`src/rtl/gpu_pkg.sv`:
```
// Shared defaults, register-index split helpers and the read tag type for the
// banked register file arbiter.
package gpu_pkg;

  localparam int unsigned DEF_NUM_REQ   = 4;
  localparam int unsigned DEF_NUM_BANKS = 4;
  localparam int unsigned DEF_REG_W     = 8;
  localparam int unsigned DEF_DATA_W    = 64;
  localparam int unsigned DEF_BANK_LAT  = 1;

  localparam int unsigned TAG_ID_W = 8;

  typedef struct packed {
    logic                valid;
    logic [TAG_ID_W-1:0] id;
  } tag_t;

  // Low index bits select the bank, upper bits the row within it.
  function automatic int unsigned reg_bank(input int unsigned reg_idx,
                                           input int unsigned num_banks);
    return reg_idx % num_banks;
  endfunction

  function automatic int unsigned reg_row(input int unsigned reg_idx,
                                          input int unsigned num_banks);
    return reg_idx / num_banks;
  endfunction

endpackage

```
`src/rtl/gpu_rr_arbiter.sv`:
```
// Round-robin arbiter for one bank: first request at or after the pointer
// wins, and the pointer moves just past the winner.
module gpu_rr_arbiter #(
  parameter int unsigned N = 4
) (
  input  logic                 clk,
  input  logic                 rst,
  input  logic [N-1:0]         req,
  output logic [N-1:0]         grant,
  output logic                 gnt_valid,
  output logic [$clog2(N)-1:0] gnt_id
);

  localparam int unsigned IW = $clog2(N);

  logic [IW-1:0] ptr_q, ptr_d;

  always_comb begin
    grant     = '0;
    gnt_valid = 1'b0;
    gnt_id    = '0;
    for (int unsigned off = 0; off < N; off++) begin
      int unsigned idx;
      idx = (32'(ptr_q) + off) % N;
      if (!gnt_valid && req[idx]) begin
        gnt_valid  = 1'b1;
        gnt_id     = IW'(idx);
        grant[idx] = 1'b1;
      end
    end
  end

  always_comb begin
    ptr_d = ptr_q;
    if (gnt_valid) begin
      ptr_d = (gnt_id == IW'(N - 1)) ? '0 : gnt_id + 1'b1;
    end
  end

  always_ff @(posedge clk or posedge rst) begin
    if (rst) begin
      ptr_q <= '0;
    end else begin
      ptr_q <= ptr_d;
    end
  end

endmodule

```
`src/rtl/gpu_bank_arbiter.sv`:
```
// Register file bank arbiter: writeback wins its bank, reads are granted
// round-robin per bank, and read data is routed back via a tag pipeline.
module gpu_bank_arbiter
  import gpu_pkg::*;
#(
  parameter int unsigned NUM_REQ   = DEF_NUM_REQ,
  parameter int unsigned NUM_BANKS = DEF_NUM_BANKS,
  parameter int unsigned REG_W     = DEF_REG_W,
  parameter int unsigned DATA_W    = DEF_DATA_W,
  parameter int unsigned BANK_LAT  = DEF_BANK_LAT
) (
  input  logic                                           clk,
  input  logic                                           rst,
  input  logic [NUM_REQ-1:0]                             req_valid,
  input  logic [NUM_REQ*REG_W-1:0]                       req_reg,
  output logic [NUM_REQ-1:0]                             req_ready,
  input  logic                                           wb_valid,
  input  logic [REG_W-1:0]                               wb_reg,
  input  logic [DATA_W-1:0]                              wb_data,
  output logic [NUM_BANKS-1:0]                           bank_rd_en,
  output logic [NUM_BANKS-1:0]                           bank_wr_en,
  output logic [NUM_BANKS*(REG_W-$clog2(NUM_BANKS))-1:0] bank_addr,
  output logic [DATA_W-1:0]                              bank_wr_data,
  input  logic [NUM_BANKS*DATA_W-1:0]                    bank_rd_data,
  output logic [NUM_REQ-1:0]                             rsp_valid,
  output logic [NUM_REQ*DATA_W-1:0]                      rsp_data,
  output logic [15:0]                                    conflict_cnt
);

  localparam int unsigned BW    = $clog2(NUM_BANKS);
  localparam int unsigned ROW_W = REG_W - BW;
  localparam int unsigned IW    = $clog2(NUM_REQ);

  logic [BW-1:0]        rq_bank [NUM_REQ];
  logic [ROW_W-1:0]     rq_row  [NUM_REQ];
  logic [BW-1:0]        wb_bank;
  logic [ROW_W-1:0]     wb_row;
  logic [NUM_BANKS-1:0] wb_hit;
  logic [NUM_REQ-1:0]   bank_req [NUM_BANKS];
  logic [NUM_REQ-1:0]   grant    [NUM_BANKS];
  logic [NUM_BANKS-1:0] gnt_valid;
  logic [IW-1:0]        gnt_id   [NUM_BANKS];
  logic                 conflict_hit;

  logic [NUM_BANKS-1:0] rd_en_q, rd_en_d, wr_en_q, wr_en_d;
  logic [ROW_W-1:0]     addr_q [NUM_BANKS];
  logic [ROW_W-1:0]     addr_d [NUM_BANKS];
  logic [DATA_W-1:0]    wr_data_q, wr_data_d;
  tag_t                 tag_q [BANK_LAT+1][NUM_BANKS];
  tag_t                 tag_d [BANK_LAT+1][NUM_BANKS];
  logic [NUM_REQ-1:0]   rsp_valid_q, rsp_valid_d;
  logic [DATA_W-1:0]    rsp_data_q [NUM_REQ];
  logic [DATA_W-1:0]    rsp_data_d [NUM_REQ];
  logic [15:0]          cnt_q, cnt_d;

  always_comb begin
    wb_bank = BW'(reg_bank(32'(wb_reg), NUM_BANKS));
    wb_row  = ROW_W'(reg_row(32'(wb_reg), NUM_BANKS));
    for (int unsigned i = 0; i < NUM_REQ; i++) begin
      rq_bank[i] = BW'(reg_bank(32'(req_reg[i*REG_W +: REG_W]), NUM_BANKS));
      rq_row[i]  = ROW_W'(reg_row(32'(req_reg[i*REG_W +: REG_W]), NUM_BANKS));
    end
    for (int unsigned b = 0; b < NUM_BANKS; b++) begin
      wb_hit[b]   = wb_valid && (wb_bank == BW'(b));
      bank_req[b] = '0;
      for (int unsigned i = 0; i < NUM_REQ; i++) begin
        bank_req[b][i] = req_valid[i] && (rq_bank[i] == BW'(b)) && !wb_hit[b];
      end
    end
  end

  for (genvar gb = 0; gb < NUM_BANKS; gb++) begin : g_bank
    gpu_rr_arbiter #(.N(NUM_REQ)) u_arb (
      .clk       (clk),
      .rst       (rst),
      .req       (bank_req[gb]),
      .grant     (grant[gb]),
      .gnt_valid (gnt_valid[gb]),
      .gnt_id    (gnt_id[gb])
    );
  end

  always_comb begin
    req_ready = '0;
    for (int unsigned b = 0; b < NUM_BANKS; b++) begin
      req_ready = req_ready | grant[b];
    end
    conflict_hit = |(req_valid & ~req_ready);
  end

  // A bank never sees both a write and a read: the write already masked reads.
  always_comb begin
    rd_en_d   = gnt_valid;
    wr_en_d   = wb_hit;
    wr_data_d = wb_valid ? wb_data : '0;
    for (int unsigned b = 0; b < NUM_BANKS; b++) begin
      addr_d[b] = '0;
      if (wb_hit[b]) begin
        addr_d[b] = wb_row;
      end else if (gnt_valid[b]) begin
        addr_d[b] = rq_row[gnt_id[b]];
      end
      tag_d[0][b].valid = gnt_valid[b];
      tag_d[0][b].id    = TAG_ID_W'(gnt_id[b]);
    end
    for (int unsigned s = 1; s <= BANK_LAT; s++) begin
      tag_d[s] = tag_q[s-1];
    end
  end

  // The last tag stage lines up with bank_rd_data for its bank.
  always_comb begin
    rsp_valid_d = '0;
    for (int unsigned i = 0; i < NUM_REQ; i++) begin
      rsp_data_d[i] = '0;
    end
    for (int unsigned b = 0; b < NUM_BANKS; b++) begin
      for (int unsigned i = 0; i < NUM_REQ; i++) begin
        if (tag_q[BANK_LAT][b].valid && tag_q[BANK_LAT][b].id == TAG_ID_W'(i)) begin
          rsp_valid_d[i] = 1'b1;
          rsp_data_d[i]  = bank_rd_data[b*DATA_W +: DATA_W];
        end
      end
    end
    cnt_d = (conflict_hit && cnt_q != 16'hFFFF) ? cnt_q + 16'd1 : cnt_q;
  end

  always_ff @(posedge clk or posedge rst) begin
    if (rst) begin
      rd_en_q     <= '0;
      wr_en_q     <= '0;
      wr_data_q   <= '0;
      rsp_valid_q <= '0;
      cnt_q       <= '0;
      for (int unsigned b = 0; b < NUM_BANKS; b++) begin
        addr_q[b] <= '0;
        for (int unsigned s = 0; s <= BANK_LAT; s++) begin
          tag_q[s][b] <= '0;
        end
      end
      for (int unsigned i = 0; i < NUM_REQ; i++) begin
        rsp_data_q[i] <= '0;
      end
    end else begin
      rd_en_q     <= rd_en_d;
      wr_en_q     <= wr_en_d;
      wr_data_q   <= wr_data_d;
      rsp_valid_q <= rsp_valid_d;
      cnt_q       <= cnt_d;
      addr_q      <= addr_d;
      tag_q       <= tag_d;
      rsp_data_q  <= rsp_data_d;
    end
  end

  always_comb begin
    bank_rd_en   = rd_en_q;
    bank_wr_en   = wr_en_q;
    bank_wr_data = wr_data_q;
    rsp_valid    = rsp_valid_q;
    conflict_cnt = cnt_q;
    for (int unsigned b = 0; b < NUM_BANKS; b++) begin
      bank_addr[b*ROW_W +: ROW_W] = addr_q[b];
    end
    for (int unsigned i = 0; i < NUM_REQ; i++) begin
      rsp_data[i*DATA_W +: DATA_W] = rsp_data_q[i];
    end
  end

endmodule

```
`config.mk`:
```
export PLATFORM = ihp-sg13g2
export DESIGN_NAME = gpu_bank_arbiter
export DESIGN_NICKNAME = d
export VERILOG_FILES = /design/src/rtl/gpu_pkg.sv /design/src/rtl/gpu_rr_arbiter.sv /design/src/rtl/gpu_bank_arbiter.sv
export SDC_FILE = /design/constraint.sdc
export NUM_CORES = 1
export LEC_CHECK = 0
export BUFFER_PORTS_ARGS = -buffer_cell sg13g2_buf_2
export CAP_MARGIN = 20
export CORE_MARGIN = 35
export CORE_UTILIZATION = 34
export DETAILED_ROUTE_END_ITERATION = 8
export SLEW_MARGIN = 10
export SYNTH_ARGS = -nofsm -noshare
export SYNTH_HDL_FRONTEND = slang
export SYNTH_SLANG_ARGS = --single-unit
export TNS_END_PERCENT = 100
```
`constraint.sdc`:
```
create_clock -name clk -period 9.6 [get_ports clk]
set_input_delay 0.48 -clock clk [delete_from_list [all_inputs] [get_ports clk]]
set_output_delay 0.48 -clock clk [all_outputs]
set_load 0.01 [all_outputs]
```
`ihp-sg13g2_excerpts/config.mk`:
```
# Some lines of ihp-sg13g2/config.mk
# The design's config.mk overrides what is set with ?=.
export DONT_USE_CELLS += \
sg13g2_lgcp_1 \
sg13g2_sighold \
sg13g2_slgcp_1 \
sg13g2_dfrbp_2
export IO_PLACER_V ?= Metal2
export IO_PLACER_H ?= Metal3
export CORE_MARGIN ?= 17.5
export PLACE_DENSITY ?= 0.65
export MIN_ROUTING_LAYER    ?= Metal2
export MAX_ROUTING_LAYER    ?= Metal5
```
`ihp-sg13g2_excerpts/tech.lef`:
```
# Some lines of ihp-sg13g2/lef/sg13g2_tech.lef
LAYER Metal2
  TYPE ROUTING ;
  DIRECTION VERTICAL ;
  PITCH 0.48 ;
  WIDTH 0.20 ;
END Metal2
LAYER Metal3
  TYPE ROUTING ;
  DIRECTION HORIZONTAL ;
  PITCH 0.42 ;
  WIDTH 0.20 ;
END Metal3
LAYER Metal4
  TYPE ROUTING ;
  DIRECTION VERTICAL ;
  PITCH 0.48 ;
  WIDTH 0.20 ;
END Metal4
LAYER Metal5
  TYPE ROUTING ;
  DIRECTION HORIZONTAL ;
  PITCH 0.42 ;
  WIDTH 0.20 ;
END Metal5
# Some lines of ihp-sg13g2/lef/sg13g2_stdcell.lef
SITE CoreSite
  CLASS CORE ;
  SIZE 0.48 BY 3.78 ;
END CoreSite
```
`ihp-sg13g2_excerpts/setRC.tcl`:
```
# Some lines of ihp-sg13g2/setRC.tcl
# Resistance in kohm and capacitance in pF, per um of wire. Final timing uses extracted values instead.
set_layer_rc -layer Metal2 -resistance 2.53519E-03 -capacitance 1.69121E-04
set_layer_rc -layer Metal3 -resistance 1.54329E-03 -capacitance 1.82832E-04
set_layer_rc -layer Metal4 -resistance 6.31424E-04 -capacitance 1.66454E-04
set_layer_rc -layer Metal5 -resistance 6.84051E-04 -capacitance 8.57431E-05
set_wire_rc -signal -resistance 2.07259E-03 -capacitance 1.73072E-04
set_wire_rc -clock -resistance 2.48603E-03 -capacitance 1.44812E-04
```
`ihp-sg13g2_excerpts/cells.lib`:
```
/* Excerpt of the cell library that the flow read, with its values unchanged. It holds, for a
   selection of cell families, the type with the most total area after synthesis (run 1). It also
   covers part of the worst setup path after synthesis (run 1). Delay tables are given for some arcs
   of that path. Of an arc's conditions, only those that set its delay on the path are kept. The
   other tables are samples, cut to their first index points. Everything else is left out. */
/* ihp-sg13g2/lib/sg13g2_stdcell_typ_1p20V_25C.lib */
library (sg13g2_stdcell_typ_1p20V_25C) {
  delay_model : table_lookup;
  capacitive_load_unit (1,pf);
  leakage_power_unit : "1pW";
  time_unit : "1ns";
  voltage_unit : "1V";
  nom_temperature : 25;
  nom_voltage : 1.2;
  operating_conditions (sg13g2_stdcell_typ_1p20V_25C) {
    process : 1;
    temperature : 25;
    voltage : 1.2;
  }
  power_lut_template (POWER_7x7ds1) {
    variable_1 : input_transition_time;
    variable_2 : total_output_net_capacitance;
  }
  lu_table_template (TIMING_DELAY_7x7ds1) {
    variable_1 : input_net_transition;
    variable_2 : total_output_net_capacitance;
  }
  power_lut_template (passive_POWER_7x1ds1) {
    variable_1 : input_transition_time;
  }
  cell (sg13g2_a22oi_1) {
    area : 10.8486;
    cell_leakage_power : 138.865;
    pin (Y) {
      direction : "output";
      function : "!((A1*A2)+(B1*B2))";
      internal_power () {
        related_pin : "B2";
        rise_power (POWER_7x7ds1) {
          index_1 ("0.0186, 0.0966, 0.174");
          index_2 ("0.001, 0.0234");
          values ( \
            "0.00281697, 0.00308297", \
            "0.0025287, 0.00283682", \
            "0.00258575, 0.00281569" \
          );
        }
      }
    }
    pin (A1) {
      direction : "input";
      capacitance : 0.00310361;
    }
    pin (A2) {
      direction : "input";
      capacitance : 0.00309569;
    }
    pin (B1) {
      direction : "input";
      capacitance : 0.00303787;
    }
    pin (B2) {
      direction : "input";
      capacitance : 0.00301539;
    }
  }
  cell (sg13g2_and2_1) {
    area : 9.072;
    cell_leakage_power : 137.61;
    pin (X) {
      direction : "output";
      function : "(A*B)";
    }
    pin (A) {
      direction : "input";
      capacitance : 0.00254256;
    }
    pin (B) {
      direction : "input";
      capacitance : 0.00253612;
    }
  }
  cell (sg13g2_dfrbpq_1) {
    area : 48.9888;
    cell_leakage_power : 510.516;
    pin (Q) {
      direction : "output";
      function : "IQ";
    }
    pin (CLK) {
      direction : "input";
      capacitance : 0.00276968;
      internal_power () {
        rise_power (passive_POWER_7x1ds1) {
          index_1 ("0.0186, 0.0966");
          values ( \
            "0.0110468, 0.0106605" \
          );
        }
      }
    }
    pin (D) {
      direction : "input";
      capacitance : 0.00141962;
    }
    pin (RESET_B) {
      direction : "input";
      capacitance : 0.00508666;
    }
    ff (IQ,IQN) {
      clear : "RESET_B'";
      clocked_on : "CLK";
      next_state : "D";
    }
  }
  cell (sg13g2_o21ai_1) {
    area : 9.072;
    cell_leakage_power : 126.64;
    pin (Y) {
      direction : "output";
      function : "!((A1+A2)*B1)";
      timing () {
        related_pin : "B1";
        timing_sense : negative_unate;
        timing_type : combinational;
        when : "(!A1 * A2)";
        cell_fall (TIMING_DELAY_7x7ds1) {
          index_1 ("0.0186, 0.0966, 0.174, 0.3294, 0.6408, 1.263, 2.5074");
          index_2 ("0.001, 0.0234, 0.039, 0.0648, 0.108, 0.18, 0.3");
          values ( \
            "0.0305325, 0.125421, 0.189685, 0.295857, 0.473533, 0.769475, 1.2627", \
            "0.0513187, 0.164905, 0.230136, 0.336448, 0.514298, 0.81075, 1.30396", \
            "0.0623565, 0.198658, 0.268314, 0.376429, 0.554242, 0.850408, 1.34397", \
            "0.0764785, 0.250706, 0.332275, 0.450627, 0.633447, 0.929889, 1.42266", \
            "0.0946925, 0.325776, 0.429484, 0.57201, 0.778373, 1.08925, 1.58432", \
            "0.116567, 0.429012, 0.565673, 0.750947, 1.00547, 1.36629, 1.89842", \
            "0.139551, 0.558188, 0.747135, 0.995308, 1.33004, 1.78661, 2.42144" \
          );
        }
      }
    }
    pin (A1) {
      direction : "input";
      capacitance : 0.00337155;
    }
    pin (A2) {
      direction : "input";
      capacitance : 0.0033406;
    }
    pin (B1) {
      direction : "input";
      capacitance : 0.00320963;
    }
  }
  cell (sg13g2_xor2_1) {
    area : 14.5152;
    pin (X) {
      direction : "output";
      function : "(A^B)";
      timing () {
        related_pin : "B";
        timing_sense : positive_unate;
        timing_type : combinational;
        when : "!A";
        cell_fall (TIMING_DELAY_7x7ds1) {
          index_1 ("0.0186, 0.0966, 0.174, 0.3294, 0.6408, 1.263, 2.5074");
          index_2 ("0.001, 0.0234, 0.039, 0.0648, 0.108, 0.18, 0.3");
          values ( \
            "0.0809645, 0.141876, 0.177067, 0.234528, 0.330408, 0.490294, 0.756544", \
            "0.112178, 0.174534, 0.210026, 0.267472, 0.363279, 0.522967, 0.78912", \
            "0.133433, 0.197358, 0.233275, 0.290774, 0.386687, 0.546587, 0.812502", \
            "0.163567, 0.230612, 0.266597, 0.324382, 0.420676, 0.5805, 0.846538", \
            "0.203263, 0.277128, 0.313833, 0.37142, 0.467291, 0.6271, 0.893498", \
            "0.253888, 0.337879, 0.376417, 0.43392, 0.530161, 0.689753, 0.955462", \
            "0.313236, 0.417072, 0.460775, 0.52154, 0.618794, 0.779204, 1.04564" \
          );
        }
      }
    }
    pin (A) {
      direction : "input";
      capacitance : 0.00574527;
    }
    pin (B) {
      direction : "input";
      capacitance : 0.00513561;
    }
  }
}
```
After elaboration in Yosys (flattened, before gate mapping)
Cells that the tools add are included.
{"block": "word_totals", "wordCells": 415, "output_inout_bits": 376, "reg_bits": 404}
{"block": "classes", "bitwise_logic": 21, "mux": 169, "n_eq_ne": 32, "n_addsub": 17, "magnitude_cmp": 36, "n_reduce_logical": 107}
{"op": "64-bit 2-to-1 mux", "count": 17}
{"op": "6-bit 2-to-1 mux", "count": 16}
{"op": "1-bit logical AND", "count": 81}
{"op": "1-bit 2-to-1 mux", "count": 64}
{"op": "4-bit 2-to-1 mux", "count": 16}
{"op": "4-bit OR", "count": 15}
{"op": "6-bit binary-select mux with 2-bit select", "count": 4}
{"op": "2-bit by 3-bit less-than comparator with 1-bit output, second input constant", "count": 16}
{"op": "2-bit == test, second input constant", "count": 22}
{"op": "2-bit 2-to-1 mux", "count": 20}
{"op": "1-bit binary-select mux with 2-bit select", "count": 16}
{"op": "1-bit demux with 2-bit select", "count": 16}
{"op": "2-bit by 1-bit greater-or-equal comparator with 1-bit output, second input constant", "count": 16}
{"op": "8-bit logical NOT", "count": 4}
{"op": "2-bit by 1-bit == test with 1-bit output, second input constant", "count": 9}
{"op": "16-bit by 1-bit adder with 16-bit output, second input constant", "count": 1}
{"op": "2-bit by 1-bit adder with 2-bit output, second input constant", "count": 8}
{"op": "2-bit adder, second input constant", "count": 8}
{"op": "1-bit logical NOT", "count": 16}
{"op": "16-bit != test, second input constant", "count": 1}
{"op": "3-bit greater-or-equal comparator, second input constant", "count": 4}
{"op": "2-bit inverter with 3-bit output", "count": 4}
{"op": "2-bit logical NOT", "count": 5}
{"op": "4-bit AND", "count": 1}
{"op": "2 further kinds", "count": 2}

Longest topological paths before layout
Gate-level depths: netlist (run 1).
{"block": "logic_depth", "word_depth": 23, "ltp_mapped": 14}

Cells and area by module
From an unflattened synthesis (run 1), not the netlist that was laid out.
{"block": "hier_totals", "hier_cells": 2074, "hier_area_um2": 37339.8}
{"module": "gpu_bank_arbiter", "cells_each": 1886, "area_per_inst_um2": 35308.3, "seq_area_each_um2": 19203.6, "instances": 1}
{"module": "gpu_rr_arbiter at g_bank[0].u_arb ...", "cells_each": 47, "area_per_inst_um2": 502.4, "seq_area_each_um2": 98.0, "instances": 3}
{"module": "gpu_rr_arbiter at g_bank[3].u_arb", "cells_each": 47, "area_per_inst_um2": 524.2, "seq_area_each_um2": 98.0, "instances": 1}

Worst setup path before layout (run 1)
Ideal clock, no wire load.
{"block": "synth_path", "kind": "input port to flip-flop", "startpoint": "in req_reg[8]", "endpoint": "reg cnt_q[1] (netlist: conflict_cnt[1])", "path_buffers": 5, "slack_ns": 7.725, "arrival_ns": 1.750, "cell_stages": 13, "setup_ns": 0.125, "cell_sequence": "buf_4 > nand3b_1 > buf_4 > o21ai_1 > a21o_1 > a221oi_1 > buf_4 > a21oi_1 > a221oi_1 > buf_4 > buf_16 > a21oi_2 > xor2_1"}
{"block": "synth_via", "elab_chain_len": 22, "elab_cells_between_ends": 115, "classes_between": "eq/ne: 3; mux: 60; bitwise: 17; reduce/logical: 35"}
{"item": "from (decl)", "line_no": "gpu_bank_arbiter.sv:15", "text": "input logic [NUM_REQ*REG_W-1:0] req_reg,"}
{"item": "2-bit by 1-bit == test with 1-bit output or 2-bit logical NOT (tied branches)", "line_no": "gpu_bank_arbiter.sv:67", "text": "bank_req[b][i] = req_valid[i] && (rq_bank[i] == BW'(b)) && !wb_hit[b];"}
{"item": "1-bit logical AND (2 in a row)", "line_no": "gpu_bank_arbiter.sv:67"}
{"item": "1-bit binary-select mux with 2-bit select", "line_no": "gpu_rr_arbiter.sv:25", "text": "if (!gnt_valid && req[idx]) begin"}
{"item": "1-bit 2-to-1 mux (not written as such)", "line_no": "gpu_rr_arbiter.sv:25"}
{"item": "1-bit 2-to-1 mux", "line_no": "gpu_rr_arbiter.sv:25"}
{"item": "1-bit logical NOT", "line_no": "gpu_rr_arbiter.sv:25"}
{"item": "1-bit logical AND", "line_no": "gpu_rr_arbiter.sv:25"}
{"item": "1-bit 2-to-1 mux", "line_no": "gpu_rr_arbiter.sv:25"}
{"item": "[... 4 more ...]"}
{"item": "1-bit logical AND", "line_no": "gpu_rr_arbiter.sv:25"}
{"item": "4-bit 2-to-1 mux", "line_no": "gpu_rr_arbiter.sv:25"}
{"item": "4-bit OR (2 in a row)", "line_no": "gpu_bank_arbiter.sv:86", "text": "req_ready = req_ready | grant[b];"}
{"item": "4-bit OR *", "line_no": "gpu_bank_arbiter.sv:86"}
{"item": "4-bit inverter *", "line_no": "gpu_bank_arbiter.sv:88", "text": "conflict_hit = |(req_valid & ~req_ready);"}
{"item": "4-bit AND *", "line_no": "gpu_bank_arbiter.sv:88"}
{"item": "4-bit OR reduction *", "line_no": "gpu_bank_arbiter.sv:88"}
{"item": "1-bit logical AND *", "line_no": "gpu_bank_arbiter.sv:125", "text": "cnt_d = (conflict_hit && cnt_q != 16'hFFFF) ? cnt_q + 16'd1 : cnt_q;"}
{"item": "to (signal assigned)", "line_no": "gpu_bank_arbiter.sv:149", "text": "cnt_q <= cnt_d;"}
{"item": "to (decl)", "line_no": "gpu_bank_arbiter.sv:54", "text": "logic [15:0] cnt_q, cnt_d;"}
Every way passes the cells marked *; elsewhere a longest branch is shown, timed or not. The select of a mux whose other input is x is not followed.
A chain may end at the register's enable or synchronous reset.

Worst setup path in the final report (run 1)
{"block": "layout_path", "startpoint": "in req_reg[25]", "endpoint": "reg cnt_q[1] (netlist: conflict_cnt[1])"}
Same word-level chain as after synthesis.

Cells and area after synthesis (run 1), for the excerpt's cell types
{"cell_type": "dfrbpq_1", "count": 400, "area_um2": 19595.5}
{"cell_type": "a22oi_1", "count": 278, "area_um2": 3015.9}
{"cell_type": "o21ai_1", "count": 294, "area_um2": 2667.2}
{"cell_type": "and2_1", "count": 265, "area_um2": 2404.1}
{"cell_type": "xor2_1", "count": 12, "area_um2": 174.2}
{"cell_type": "other types (32)", "count": 899, "area_um2": 8776.3}
{"cell_type": "total", "count": 2148, "area_um2": 36633.1}

Cell delays on the worst setup path before layout (run 1)
Ideal clock, no wire load.
{"block": "synth_launch", "kind": "input port to flip-flop", "input_arrival_ns": 0.4800}
{"cell_type": "buf_4", "pins": "A to X", "edges": "rise to rise", "in_slew_ns": 0.0000, "fanout": 7, "output_load_pF": 0.0199, "arc_delay_ns": 0.0763, "t_out_ns": 0.5563}
{"cell_type": "nand3b_1", "pins": "A_N to Y", "edges": "rise to rise", "in_slew_ns": 0.0364, "fanout": 1, "output_load_pF": 0.0039, "arc_delay_ns": 0.0708, "t_out_ns": 0.6271}
{"cell_type": "buf_4", "pins": "A to X", "edges": "rise to rise", "in_slew_ns": 0.0382, "fanout": 5, "output_load_pF": 0.0145, "arc_delay_ns": 0.0925, "t_out_ns": 0.7196}
{"cell_type": "o21ai_1", "pins": "B1 to Y", "edges": "rise to fall", "in_slew_ns": 0.0328, "fanout": 1, "output_load_pF": 0.0028, "arc_delay_ns": 0.0420, "t_out_ns": 0.7616}
{"cell_type": "a21o_1", "pins": "A2 to X", "edges": "fall to fall", "in_slew_ns": 0.0428, "fanout": 1, "output_load_pF": 0.0029, "arc_delay_ns": 0.1158, "t_out_ns": 0.8774}
{"cell_type": "a221oi_1", "pins": "B1 to Y", "edges": "fall to rise", "in_slew_ns": 0.0275, "fanout": 1, "output_load_pF": 0.0039, "arc_delay_ns": 0.1242, "t_out_ns": 1.0016}
{"cell_type": "buf_4", "pins": "A to X", "edges": "rise to rise", "in_slew_ns": 0.1191, "fanout": 9, "output_load_pF": 0.0425, "arc_delay_ns": 0.1559, "t_out_ns": 1.1575}
{"cell_type": "a21oi_1", "pins": "A1 to Y", "edges": "rise to fall", "in_slew_ns": 0.0616, "fanout": 1, "output_load_pF": 0.0030, "arc_delay_ns": 0.0645, "t_out_ns": 1.2220}
{"cell_type": "a221oi_1", "pins": "B2 to Y", "edges": "fall to rise", "in_slew_ns": 0.0455, "fanout": 1, "output_load_pF": 0.0039, "arc_delay_ns": 0.1429, "t_out_ns": 1.3648}
{"cell_type": "buf_4", "pins": "A to X", "edges": "rise to rise", "in_slew_ns": 0.1188, "fanout": 6, "output_load_pF": 0.0390, "arc_delay_ns": 0.1528, "t_out_ns": 1.5176}
{"cell_type": "buf_16", "pins": "A to X", "edges": "rise to rise", "in_slew_ns": 0.0584, "fanout": 10, "output_load_pF": 0.0584, "arc_delay_ns": 0.0866, "t_out_ns": 1.6042}
{"cell_type": "a21oi_2", "pins": "A2 to Y", "edges": "rise to fall", "in_slew_ns": 0.0301, "fanout": 1, "output_load_pF": 0.0050, "arc_delay_ns": 0.0536, "t_out_ns": 1.6578}
{"cell_type": "xor2_1", "pins": "B to X", "edges": "fall to fall", "in_slew_ns": 0.0437, "fanout": 1, "output_load_pF": 0.0014, "arc_delay_ns": 0.0922, "t_out_ns": 1.7500}
{"block": "synth_capture", "arrival_ns": 1.7500, "t_required_ns": 9.4752, "slack_ns": 7.7252}

==> flow_summary.json, run 1 <==
{
  "yosys_warnings": 1,
  "pre_cts_slack_ns": 6.29,
  "drt_first_pass_iters": 5,
  "drt_iter0_drc": 1643,
  "ys.flop_type": "dfrbpq_1",
  "nets": 3386,
  "synth_cell_types": 37,
  "fin_crit_ns": 3.11,
  "power.density_mw_per_mm2": 102,
  "first_global_vias": 20575,
  "ant_nets": 0,
  "synth-xor-area-share": 0.00515,
  "setup_tns_ns": 0,
  "gp_congestion": 0.645,
  "synth_common_cells": "400 x dfrbpq_1, 296 x a21oi_1, 294 x o21ai_1, 278 x a22oi_1, 265 x and2_1",
  "ir_drop_mv": 1.29,
  "synthSimpleGateAreaFrac": 0.132,
  "synth_compound_gate_area_share": 0.241,
  "gr-total-overflow": 0,
  "synth.most_common_cell": "dfrbpq_1",
  "finalCritPeriodShare": 0.324,
  "syn_inst": 2148,
  "die_area_sq_mm": 0.159,
  "start_util": 0.344,
  "timing.hold.worst_path_depth": 0,
  "dieWidth_um": 398,
  "cellLeakagePower_uw": 4.07,
  "syn_to_final_growth_pct": 26.6,
  "holdPathEnd": "tag_q[28]$_DFF_PP0_",
  "drt-wirelength-per-cell_um": 46.9,
  "crit_type": "in2reg",
  "viasPerCell": 6.97,
  "netlist_area_sq_mm": 0.0366,
  "insertion_delay_ns": 0.30,
  "synth_top_area_cell": "dfrbpq_1",
  "end_kind": "register",
  "postRouteWirelength_mm": 142,
  "hold_viol_final": 0,
  "synth_mux_area_frac": 0.0207,
  "setup_violations": 0,
  "cp.required_ns": 9.77,
  "startpoint_type": "primary input",
  "hold_path.class": "reg2reg",
  "drive_gt1_frac": 0.274,
  "syn_nets": 2515,
  "ys_seq_area_frac": 0.535,
  "crit_fanout": 8,
  "clk_pin_slew_ns": 0.03,
  "skew_ns": 0.0110,
  "r2r_cells": 9,
  "synth_comb_area_leader": "compound AO/OA/AOI/OAI gates",
  "clockBufferDepth": 3,
  "drc": 0,
  "max_freq_mhz": 322,
  "cts.repair.resized": 0,
  "grt_usage": 0.110,
  "antenna_found_initial": 1,
  "dr_total_vias": 21069,
  "postSynthAreaPerCell_sq_um": 17.1,
  "drv_fanout": 0,
  "post-cts-setup-buffers": 0,
  "ios": 743,
  "taps": 0,
  "tightest_slew_ns": 0.984,
  "cp.arrival_ns": 3.28,
  "grt_max_degree": 9,
  "antennaDiodeCount": 0,
  "dpl.hpwl_mm": 118,
  "synth_area_leaders": "dfrbpq_1 53%, a22oi_1 8.2%, a21oi_1 7.3%",
  "rr_endpoint": "conflict_cnt[1]$_DFFE_PP0P_",
  "r2r-start": "g_bank[1].u_arb.ptr_q[0]$_DFFE_PP0P_",
  "cts_sinks": 400,
  "rsz0062_at_grt": "no",
  "slew_viol_final": 0,
  "die_h_um": 398,
  "relSlewSlack": 0.608,
  "maxCapViolCount": 0,
  "core_region_area_sq_mm": 0.107,
  "port_buffers": 742,
  "cts_root_buffer": "buf_16",
  "min_from": "tag_d[28]$_DFF_PP0_",
  "finalWorstSetupSlack_ns": 6.49,
  "r2r_setup_slack_ns": 6.73,
  "htree_levels": 3,
  "synth_top_area_frac": 0.535,
  "ys_ff_latch": 400,
  "grt_pass1_wl_mm": 191,
  "status": "finished clean",
  "rows": 86,
  "cts_hold_buffers": 0,
  "cts_buffers": 59,
  "cts_tree": "built"
}
==> layout make-up <==
type	instances	area, sq um
timing repair buffer	1040	8890
fill	6408	60200
inverter	59	330
clock buffer	65	2950
sequential	400	19600
multi-input combinational	1459	14600
==> how the worst max path moves through the flow <==
stage                            from                           to  slack, ns  cells after the start
after global routing      req_reg[25]  conflict_cnt[1]$_DFFE_PP0P_       6.30                     10
after CTS                 req_reg[25]  conflict_cnt[1]$_DFFE_PP0P_       6.65                     10
after detailed placement  req_reg[25]  conflict_cnt[1]$_DFFE_PP0P_       6.29                     10
final                     req_reg[25]  conflict_cnt[1]$_DFFE_PP0P_       6.49                     10
after floorplan                   rst       bank_addr[0]$_DFF_PP0_       2.18                      1
after global placement    req_reg[25]  conflict_cnt[0]$_DFFE_PP0P_       6.34                     10
==> sequential cells by signal, summed over array words and instances (netlist names) <==
signal / count
g_bank.u_arb.ptr_q: 8
bank_addr: 24
tag_q: 12
tag_d: 8
rsp_data: 256
bank_wr_data: 64
bank_rd_en: 4
bank_wr_en: 4
rsp_valid: 4
conflict_cnt: 16
==> through the flow <==
| stage | utilization | area, sq um | instances | hold WS (ns) | power [uW] |
|---|---|---|---|---|---|
| 2_1_floorplan | - | 36600 | 2148 | 0.184 | 2910 |
| 5_1_grt | 0.435 | 46400 | 3023 | 0.193 | 4840 |
| 3_5_place_dp | 0.408 | 43400 | 2958 | 0.184 | 3220 |
| 4_1_cts | 0.435 | 46400 | 3023 | 0.191 | 4710 |
| 3_3_place_gp | 0.408 | 43400 | 2958 | 0.185 | 3210 |
| 6_report | 0.435 | 46400 | 3023 | 0.191 | 4710 |
==> kinds of logic (layout without fill, tap and decap cells) <==
family                 count (synthesis)  in the layout
AO/OA/AOI/OAI                        902            902
XOR/XNOR                              13             13
buffers and inverters                289           1164
flip-flops                           400            400
multiplexers                          22             22
AND/OR/NAND/NOR                      522            522
==> cell usage in the layout, fill, tap and decap left out, types with 8 or more instances in the layout <==
cell type,netlist,routed
buf_2,20,742
dfrbpq_1,400,400
buf_1,172,298
a21oi_1,296,296
o21ai_1,294,294
a22oi_1,278,278
and2_1,265,265
nor2b_1,78,78
buf_16,1,65
inv_1,56,56
nand2_1,35,35
nand3_1,30,30
nor2_1,26,26
and3_1,18,18
mux4_1,18,18
nand3b_1,15,15
nand2b_1,15,15
a21o_1,12,12
xor2_1,12,12
a221oi_1,11,11
a21oi_2,11,11
or2_1,8,8
==> routing by layer <==
metal	GRT usage	vias to the layer above	routed length, um
Metal1	-	9737	-
Metal2	0.246	10118	65500
Metal3	0.193	1155	68700
Metal4	0.00396	59	6970
Metal5	0.00119	-	756
==> worst max-delay path, cell delays in order <==
cell and delay, ns:
buf_2 0.08, nand3b_1 0.26, nand2_1 0.10, nand2_1 0.08, a221oi_1 0.76, a221oi_1 0.31
a221oi_1 0.62, buf_1 0.35, a21oi_2 0.13, xor2_1 0.12
==> power breakdown <==
part | internal (uW) | total, uW | switching [uW]
combinational | 258 | 656 | 398
clock | 983 | 1500 | 515
sequential | 2490 | 2550 | 66.9
total | 3730 | 4710 | 979
No activity file was read; power rests on OpenSTA's default activity.
==> run 2, diff against run 1 <==
--- a/config.mk
+++ b/config.mk
@@ -5,6 +5,7 @@
 export SDC_FILE = /design/constraint.sdc
 export NUM_CORES = 1
 export LEC_CHECK = 0
+export ABC_AREA = 1
 export BUFFER_PORTS_ARGS = -buffer_cell sg13g2_buf_2
 export CAP_MARGIN = 20
 export CORE_MARGIN = 35
==> constraint.sdc (replaced) <==
create_clock -name clk -period 3 [get_ports clk]
set_input_delay 0.15 -clock clk [delete_from_list [all_inputs] [get_ports clk]]
set_output_delay 0.15 -clock clk [all_outputs]
set_load 0.01 [all_outputs]
==> run 2 against run 1 <==
Effect of this change: wire length is 0.42% higher; power grew to 5.2 times the previous value; final cell count is 16% higher; die area is 2.6% higher; clock skew is 0.0025 ns lower; design area is 5.7% higher; synthesized cell count is 16% higher; via count is 6.3% higher; non-clock buffer count is 85 higher; first-iteration DRC count is 6.9% higher; area after synthesis is 3.1% higher; largest cell class unchanged; clock power grew to 3.2 times the previous value.
==> flow_summary.json, run 2 <==
{
  "status": "finished clean",
  "largest_register_ffs": 256,
  "r2r-start": "g_bank[0].u_arb.ptr_q[0]$_DFFE_PP0P_",
  "antenna_found_initial": 1,
  "power.density_mw_per_mm2": 502,
  "start_util": 0.345,
  "critPathMaxStageDelay_ns": 0.26,
  "relSlewSlack": 0.729,
  "cellLeakagePower_uw": 4.09,
  "grt_max_degree": 9,
  "path_cells": "buf_1 > inv_4 > nor2_1 > nor2_2 > inv_4 > nand3_1 > nand2_2 > nand2_2 > nor2b_2 > and2_1 > nor2_1 > nor2_1 > nor2_2 > nand3_1 > nand3_1 > nand2_2 > buf_1 > nand2_2 > nand2_2",
  "finalCritPeriodShare": 0.792,
  "port_buffers": 742,
  "synth_top_area_frac": 0.519,
  "drt-wirelength-per-cell_um": 40.8,
  "yosys_warnings": 1,
  "syn_nets": 2865,
  "cpMostUsedCell": "nand2_2",
  "ios": 743,
  "rsz0062_at_grt": "no",
  "post-cts-setup-buffers": 0,
  "postRouteWirelength_mm": 142,
  "clockBufferDepth": 3,
  "fin_crit_ns": 2.38,
  "hold_path.class": "in2reg",
  "drt_first_pass_iters": 5,
  "hold_ws_ns": 0.0449,
  "synth_top_area_cell": "dfrbpq_1",
  "end_kind": "register",
  "first_global_vias": 21845,
  "setup_tns_ns": 0,
  "gp_congestion": 0.639,
  "die_area_sq_mm": 0.163,
  "drive_gt1_frac": 0.267,
  "cts.repair.resized": 0,
  "mostFrequentLayoutCells": "748 x buf_2, 465 x o21ai_1, 400 x dfrbpq_1",
  "ir_drop_mv": 8.56,
  "nets": 3857,
  "setup_violations": 0,
  "crit_type": "reg2reg",
  "grt_usage": 0.108,
  "synth.most_common_cell": "o21ai_1",
  "crit_start": "g_bank[0].u_arb.ptr_q[0]$_DFFE_PP0P_",
  "cts_root_buffer": "buf_16",
  "dieWidth_um": 403,
  "startpoint_type": "register",
  "netlist_area_sq_mm": 0.0378,
  "min_from": "wb_data[12]",
  "cts_sinks": 400,
  "die_h_um": 403,
  "synth_area_leaders": "dfrbpq_1 52%, o21ai_1 11%, a22oi_1 7.4%",
  "dr_total_vias": 22389,
  "skew_ns": 0.00852,
  "max_freq_mhz": 421,
  "drc": 0,
  "regArea_sq_mm": 0.0196,
  "ys.flop_type": "dfrbpq_1",
  "insertion_delay_ns": 0.29,
  "drv_fanout": 0,
  "clk_pin_slew_ns": 0.03,
  "rows": 87,
  "multi_input_area_sq_mm": 0.0151,
  "postSynthAreaPerCell_sq_um": 15.1,
  "tightest_slew_ns": 0.680,
  "hold_viol_final": 0,
  "htree_levels": 3,
  "dpl.hpwl_mm": 119,
  "grt_pass1_wl_mm": 194,
  "viasPerCell": 6.41,
  "core_region_area_sq_mm": 0.110,
  "cts_tree": "built",
  "syn_inst": 2498,
  "fillers": 6656,
  "crit_path_top_delay_cell": "dfrbpq_1",
  "synth_cell_types": 31,
  "cp.arrival_ns": 2.55,
  "synth_common_cells": "465 x o21ai_1, 400 x dfrbpq_1, 313 x nand2_1, 257 x a22oi_1, 211 x inv_1",
  "gr-total-overflow": 0,
  "drt_iter0_drc": 1756,
  "ant_nets": 0,
  "taps": 0,
  "ys_ff_latch": 400,
  "cts_hold_buffers": 62,
  "syn_to_final_growth_pct": 29.7,
  "maxCapViolCount": 0,
  "antennaDiodeCount": 0,
  "slew_viol_final": 0,
  "cp.required_ns": 3.17,
  "crit_fanout": 8,
  "ys_seq_area_frac": 0.519,
  "mostFrequentLayoutCell": "buf_2",
  "cts_buffers": 59
}
-- run 2: changes by cell type after synthesis, sizes merged, moves of 123 or more --
cell   previous run  this run
nand2            36       375
o21ai           294       465
a21oi           307       184
and2            266         1
nor2             26       207
inv              59       231
-- run 2: layout make-up --
type | count | share of cell area
Sequential cell | 400 | 0.400
Clock buffer | 65 | 0.0601
Timing Repair Buffer | 1125 | 0.206
Multi-Input combinational cell | 1673 | 0.307
Inverter | 231 | 0.0270
-- run 2: worst paths after layout --
path / to / slack (ns) / cells past startpoint
max in group asynchronous: rsp_data[195]$_DFF_PP0_ / 1.95 / 6
hold / removal: bank_wr_data[12]$_DFF_PP0_ / 0.04 / 3
setup reg to reg: conflict_cnt[4]$_DFFE_PP0P_ / 0.62 / 19
min in group asynchronous: tag_d[27]$_DFF_PP0_ / 0.22 / 3
setup / recovery: conflict_cnt[4]$_DFFE_PP0P_ / 0.62 / 19
hold reg to reg: tag_q[0]$_DFF_PP0_ / 0.18 / 0
-- run 2: report_power, final --
group / total, uW / switching [uW] / internal (uW)
registers: 10400 / 471 / 9970
logic: 9390 / 6330 / 3060
clock network: 4770 / 1620 / 3140
total: 24600 / 8420 / 16200
-- run 2: cell families (layout without fill, tap and decap cells) --
family                 after synthesis  after routing  synth area share
XOR/XNOR                            10             10           0.00384
buffers and inverters              425           1421            0.0829
AND/OR/NAND/NOR                    756            756             0.165
flip-flops                         400            400             0.519
AO/OA/AOI/OAI                      907            907             0.230
-- run 2: worst max-delay path, delay by kind of cell (launching register included) --
kind,cells,cell delay (ns)
DFF,1,0.26
buffers and inverters,4,0.54
and+or+nand+nor,15,1.45
-- run 2: stage by stage --
step                utilization  instance area [sq um]  power, uW  cells  worst slack, ns
floorplan                     -                  37800      15700   2498            0.915
global placement          0.411                  45100      19700   3367            0.652
detailed placement        0.411                  45100      19700   3367            0.628
CTS                       0.448                  49000      24600   3494            0.675
global route              0.448                  49000      25800   3494            0.394
finish                    0.448                  49000      24600   3494            0.624
-- run 2: per-layer routing --
metal   global-route usage  wire length, um
Metal4             0.00460             7330
Metal2               0.236            64900
Metal5            0.000556              419
Metal3               0.193            69800
==> run 3, diff against run 2 <==
==> constraint.sdc (replaced) <==
create_clock -name clk -period 2.4 [get_ports clk]
set_input_delay 0.12 -clock clk [delete_from_list [all_inputs] [get_ports clk]]
set_output_delay 0.12 -clock clk [all_outputs]
set_load 0.01 [all_outputs]
==> run 3 against run 2 <==
Effect of this change: combinational power is 34% higher; design area is 4.5% higher; critical path type unchanged; wire length is 2.8% higher; critical endpoint is now rsp_data[86]$_DFF_PP0_; utilization is 2.0 points higher; first-iteration DRC count is 4.4% higher; sequential power is 26% higher; fmax is 6.3% higher; register-to-register slack worse by 0.46 ns; non-clock buffer count is 145 higher; die area stayed put.
==> flow_summary.json, run 3 (same netlist as run 2, synthesis figures left out) <==
{
  "hold_viol_final": 0,
  "cts_buffers": 59,
  "drc": 0,
  "crit_path_top_delay_cell": "dlygate4sd3_1",
  "grt_usage": 0.111,
  "rows": 87,
  "htree_levels": 3,
  "fin_crit_ns": 2.24,
  "drv_fanout": 0,
  "rsz0062_at_grt": "no",
  "critPathMaxStageDelay_ns": 0.40,
  "ir_drop_mv": 14.8,
  "die_area_sq_mm": 0.163,
  "multi_input_area_sq_mm": 0.0151,
  "ant_nets": 0,
  "insertion_delay_ns": 0.30,
  "hold_path.class": "in2reg",
  "viasPerCell": 6.43,
  "cpLargestDelayFamily": "buffers and inverters",
  "gr-total-overflow": 0,
  "antennaDiodeCount": 0,
  "cpMostUsedCell": "buf_2",
  "finalWorstSetupSlack_ns": 0.164,
  "maxCapViolCount": 0,
  "finalCritPeriodShare": 0.932,
  "die_h_um": 403,
  "mostFrequentLayoutCells": "765 x buf_2, 465 x o21ai_1, 400 x dfrbpq_1",
  "setup_tns_ns": 0,
  "startpoint_type": "register",
  "port_buffers": 742,
  "cts_tree": "built",
  "cellLeakagePower_uw": 4.01,
  "pre_cts_slack_ns": 0.213,
  "place_area_sq_mm": 0.0454,
  "first_global_vias": 22515,
  "clk_pin_slew_ns": 0.03,
  "cp.arrival_ns": 2.42,
  "end_kind": "register",
  "cts_root_buffer": "buf_16",
  "cp.required_ns": 2.58,
  "relSlewSlack": 0.744,
  "core_region_area_sq_mm": 0.110,
  "largest_register_ffs": 256,
  "nets": 4002,
  "ios": 743,
  "postRouteWirelength_mm": 147,
  "drt_iter0_drc": 1834,
  "gp_congestion": 0.636,
  "clockBufferDepth": 3,
  "mostFrequentLayoutCell": "buf_2",
  "dpl.hpwl_mm": 121,
  "cts_sinks": 400,
  "path_cells": "inv_1 > nor2_1 > nand2_1 > inv_1 > buf_2 > buf_2 > buf_1 > buf_2 > a22oi_1 > dlygate4sd3_1 > o21ai_1 > dlygate4sd3_1",
  "grt_max_degree": 9,
  "taps": 0,
  "crit_type": "reg2reg",
  "design_area_sq_mm": 0.0512,
  "fillers": 6483,
  "tightest_slew_ns": 0.642,
  "crit_fanout": 8,
  "dr_total_vias": 23406,
  "status": "finished clean",
  "skew_ns": 0.0112,
  "drive_gt1_frac": 0.264,
  "regArea_sq_mm": 0.0196,
  "drt-wirelength-per-cell_um": 40.3,
  "start_util": 0.345,
  "dieWidth_um": 403,
  "syn_to_final_growth_pct": 35.6,
  "setup_violations": 0,
  "final_cells": 3639,
  "max_freq_mhz": 447,
  "slew_viol_final": 0,
  "power.density_mw_per_mm2": 619,
  "dpl.cell_count": 3398,
  "r2r_setup_slack_ns": 0.16,
  "grt_pass1_wl_mm": 201,
  "drt_first_pass_iters": 5,
  "critical_path_buf_inv_count": 8,
  "antenna_found_initial": 2
}
-- run 3: final timing paths --
path | from | end | depth (start not counted)
hold / removal | bank_rd_data[253] | rsp_data[253]$_DFF_PP0_ | 3
max in group asynchronous | rst | rsp_data[7]$_DFF_PP0_ | 6
setup reg to reg | tag_q[8]$_DFF_PP0_ | rsp_data[86]$_DFF_PP0_ | 12
min in group asynchronous | rst | bank_rd_en[0]$_DFF_PP0_ | 3
hold reg to reg | tag_d[9]$_DFF_PP0_ | tag_q[9]$_DFF_PP0_ | 0
setup / recovery | tag_q[8]$_DFF_PP0_ | rsp_data[86]$_DFF_PP0_ | 12
-- run 3: per-stage QoR --
| stage | total power (uW) | hold slack (ns) | utilization |
|---|---|---|---|
| final | 31700 | 0.0575 | 0.468 |
| after global routing | 33300 | 0.0113 | 0.468 |
| after CTS | 31600 | 0.0000175 | 0.467 |
| after detailed placement | 25000 | 0.185 | 0.415 |
| after global placement | 24900 | 0.185 | 0.415 |
| after floorplan | 19600 | 0.184 | - |
-- run 3: what timing repair did --
| action | in CTS | in global routing |
|---|---|---|
| hold buffers | 172 | 0 |
| endpoints found under the hold margin | 148 | 0 |
| setup buffers | 0 | 4 |
| endpoints found under the setup margin | 0 | 5 |
| gates resized for setup | 0 | 4 |
-- run 3: power by group --
group | total, uW | switching [uW] | internal, uW
Sequential | 13100 | 620 | 12500
Combinational | 12600 | 8100 | 4510
Clock | 6030 | 2090 | 3930
-- run 3: cell type report --
| class | count | area share |
|---|---|---|
| multi-input cells | 1673 | 0.294 |
| inverters | 231 | 0.0259 |
| clock buffers | 65 | 0.0576 |
| flip-flops and latches | 400 | 0.383 |
| repair buffers | 1270 | 0.240 |
-- run 3: layer usage --
metal | global-route usage | wire [um] | up-vias
Metal5 | 0.00113 | 576 | -
Metal1 | - | - | 11127
Metal2 | 0.250 | 67500 | 11051
Metal4 | 0.00503 | 8330 | 51
Metal3 | 0.194 | 70200 | 1177
-- run 3: worst min-delay path, delay by kind of cell --
family	cells	cell delay, ns
compound gates	1	0.07
buf+inv	1	0.07
simple gates	1	0.04
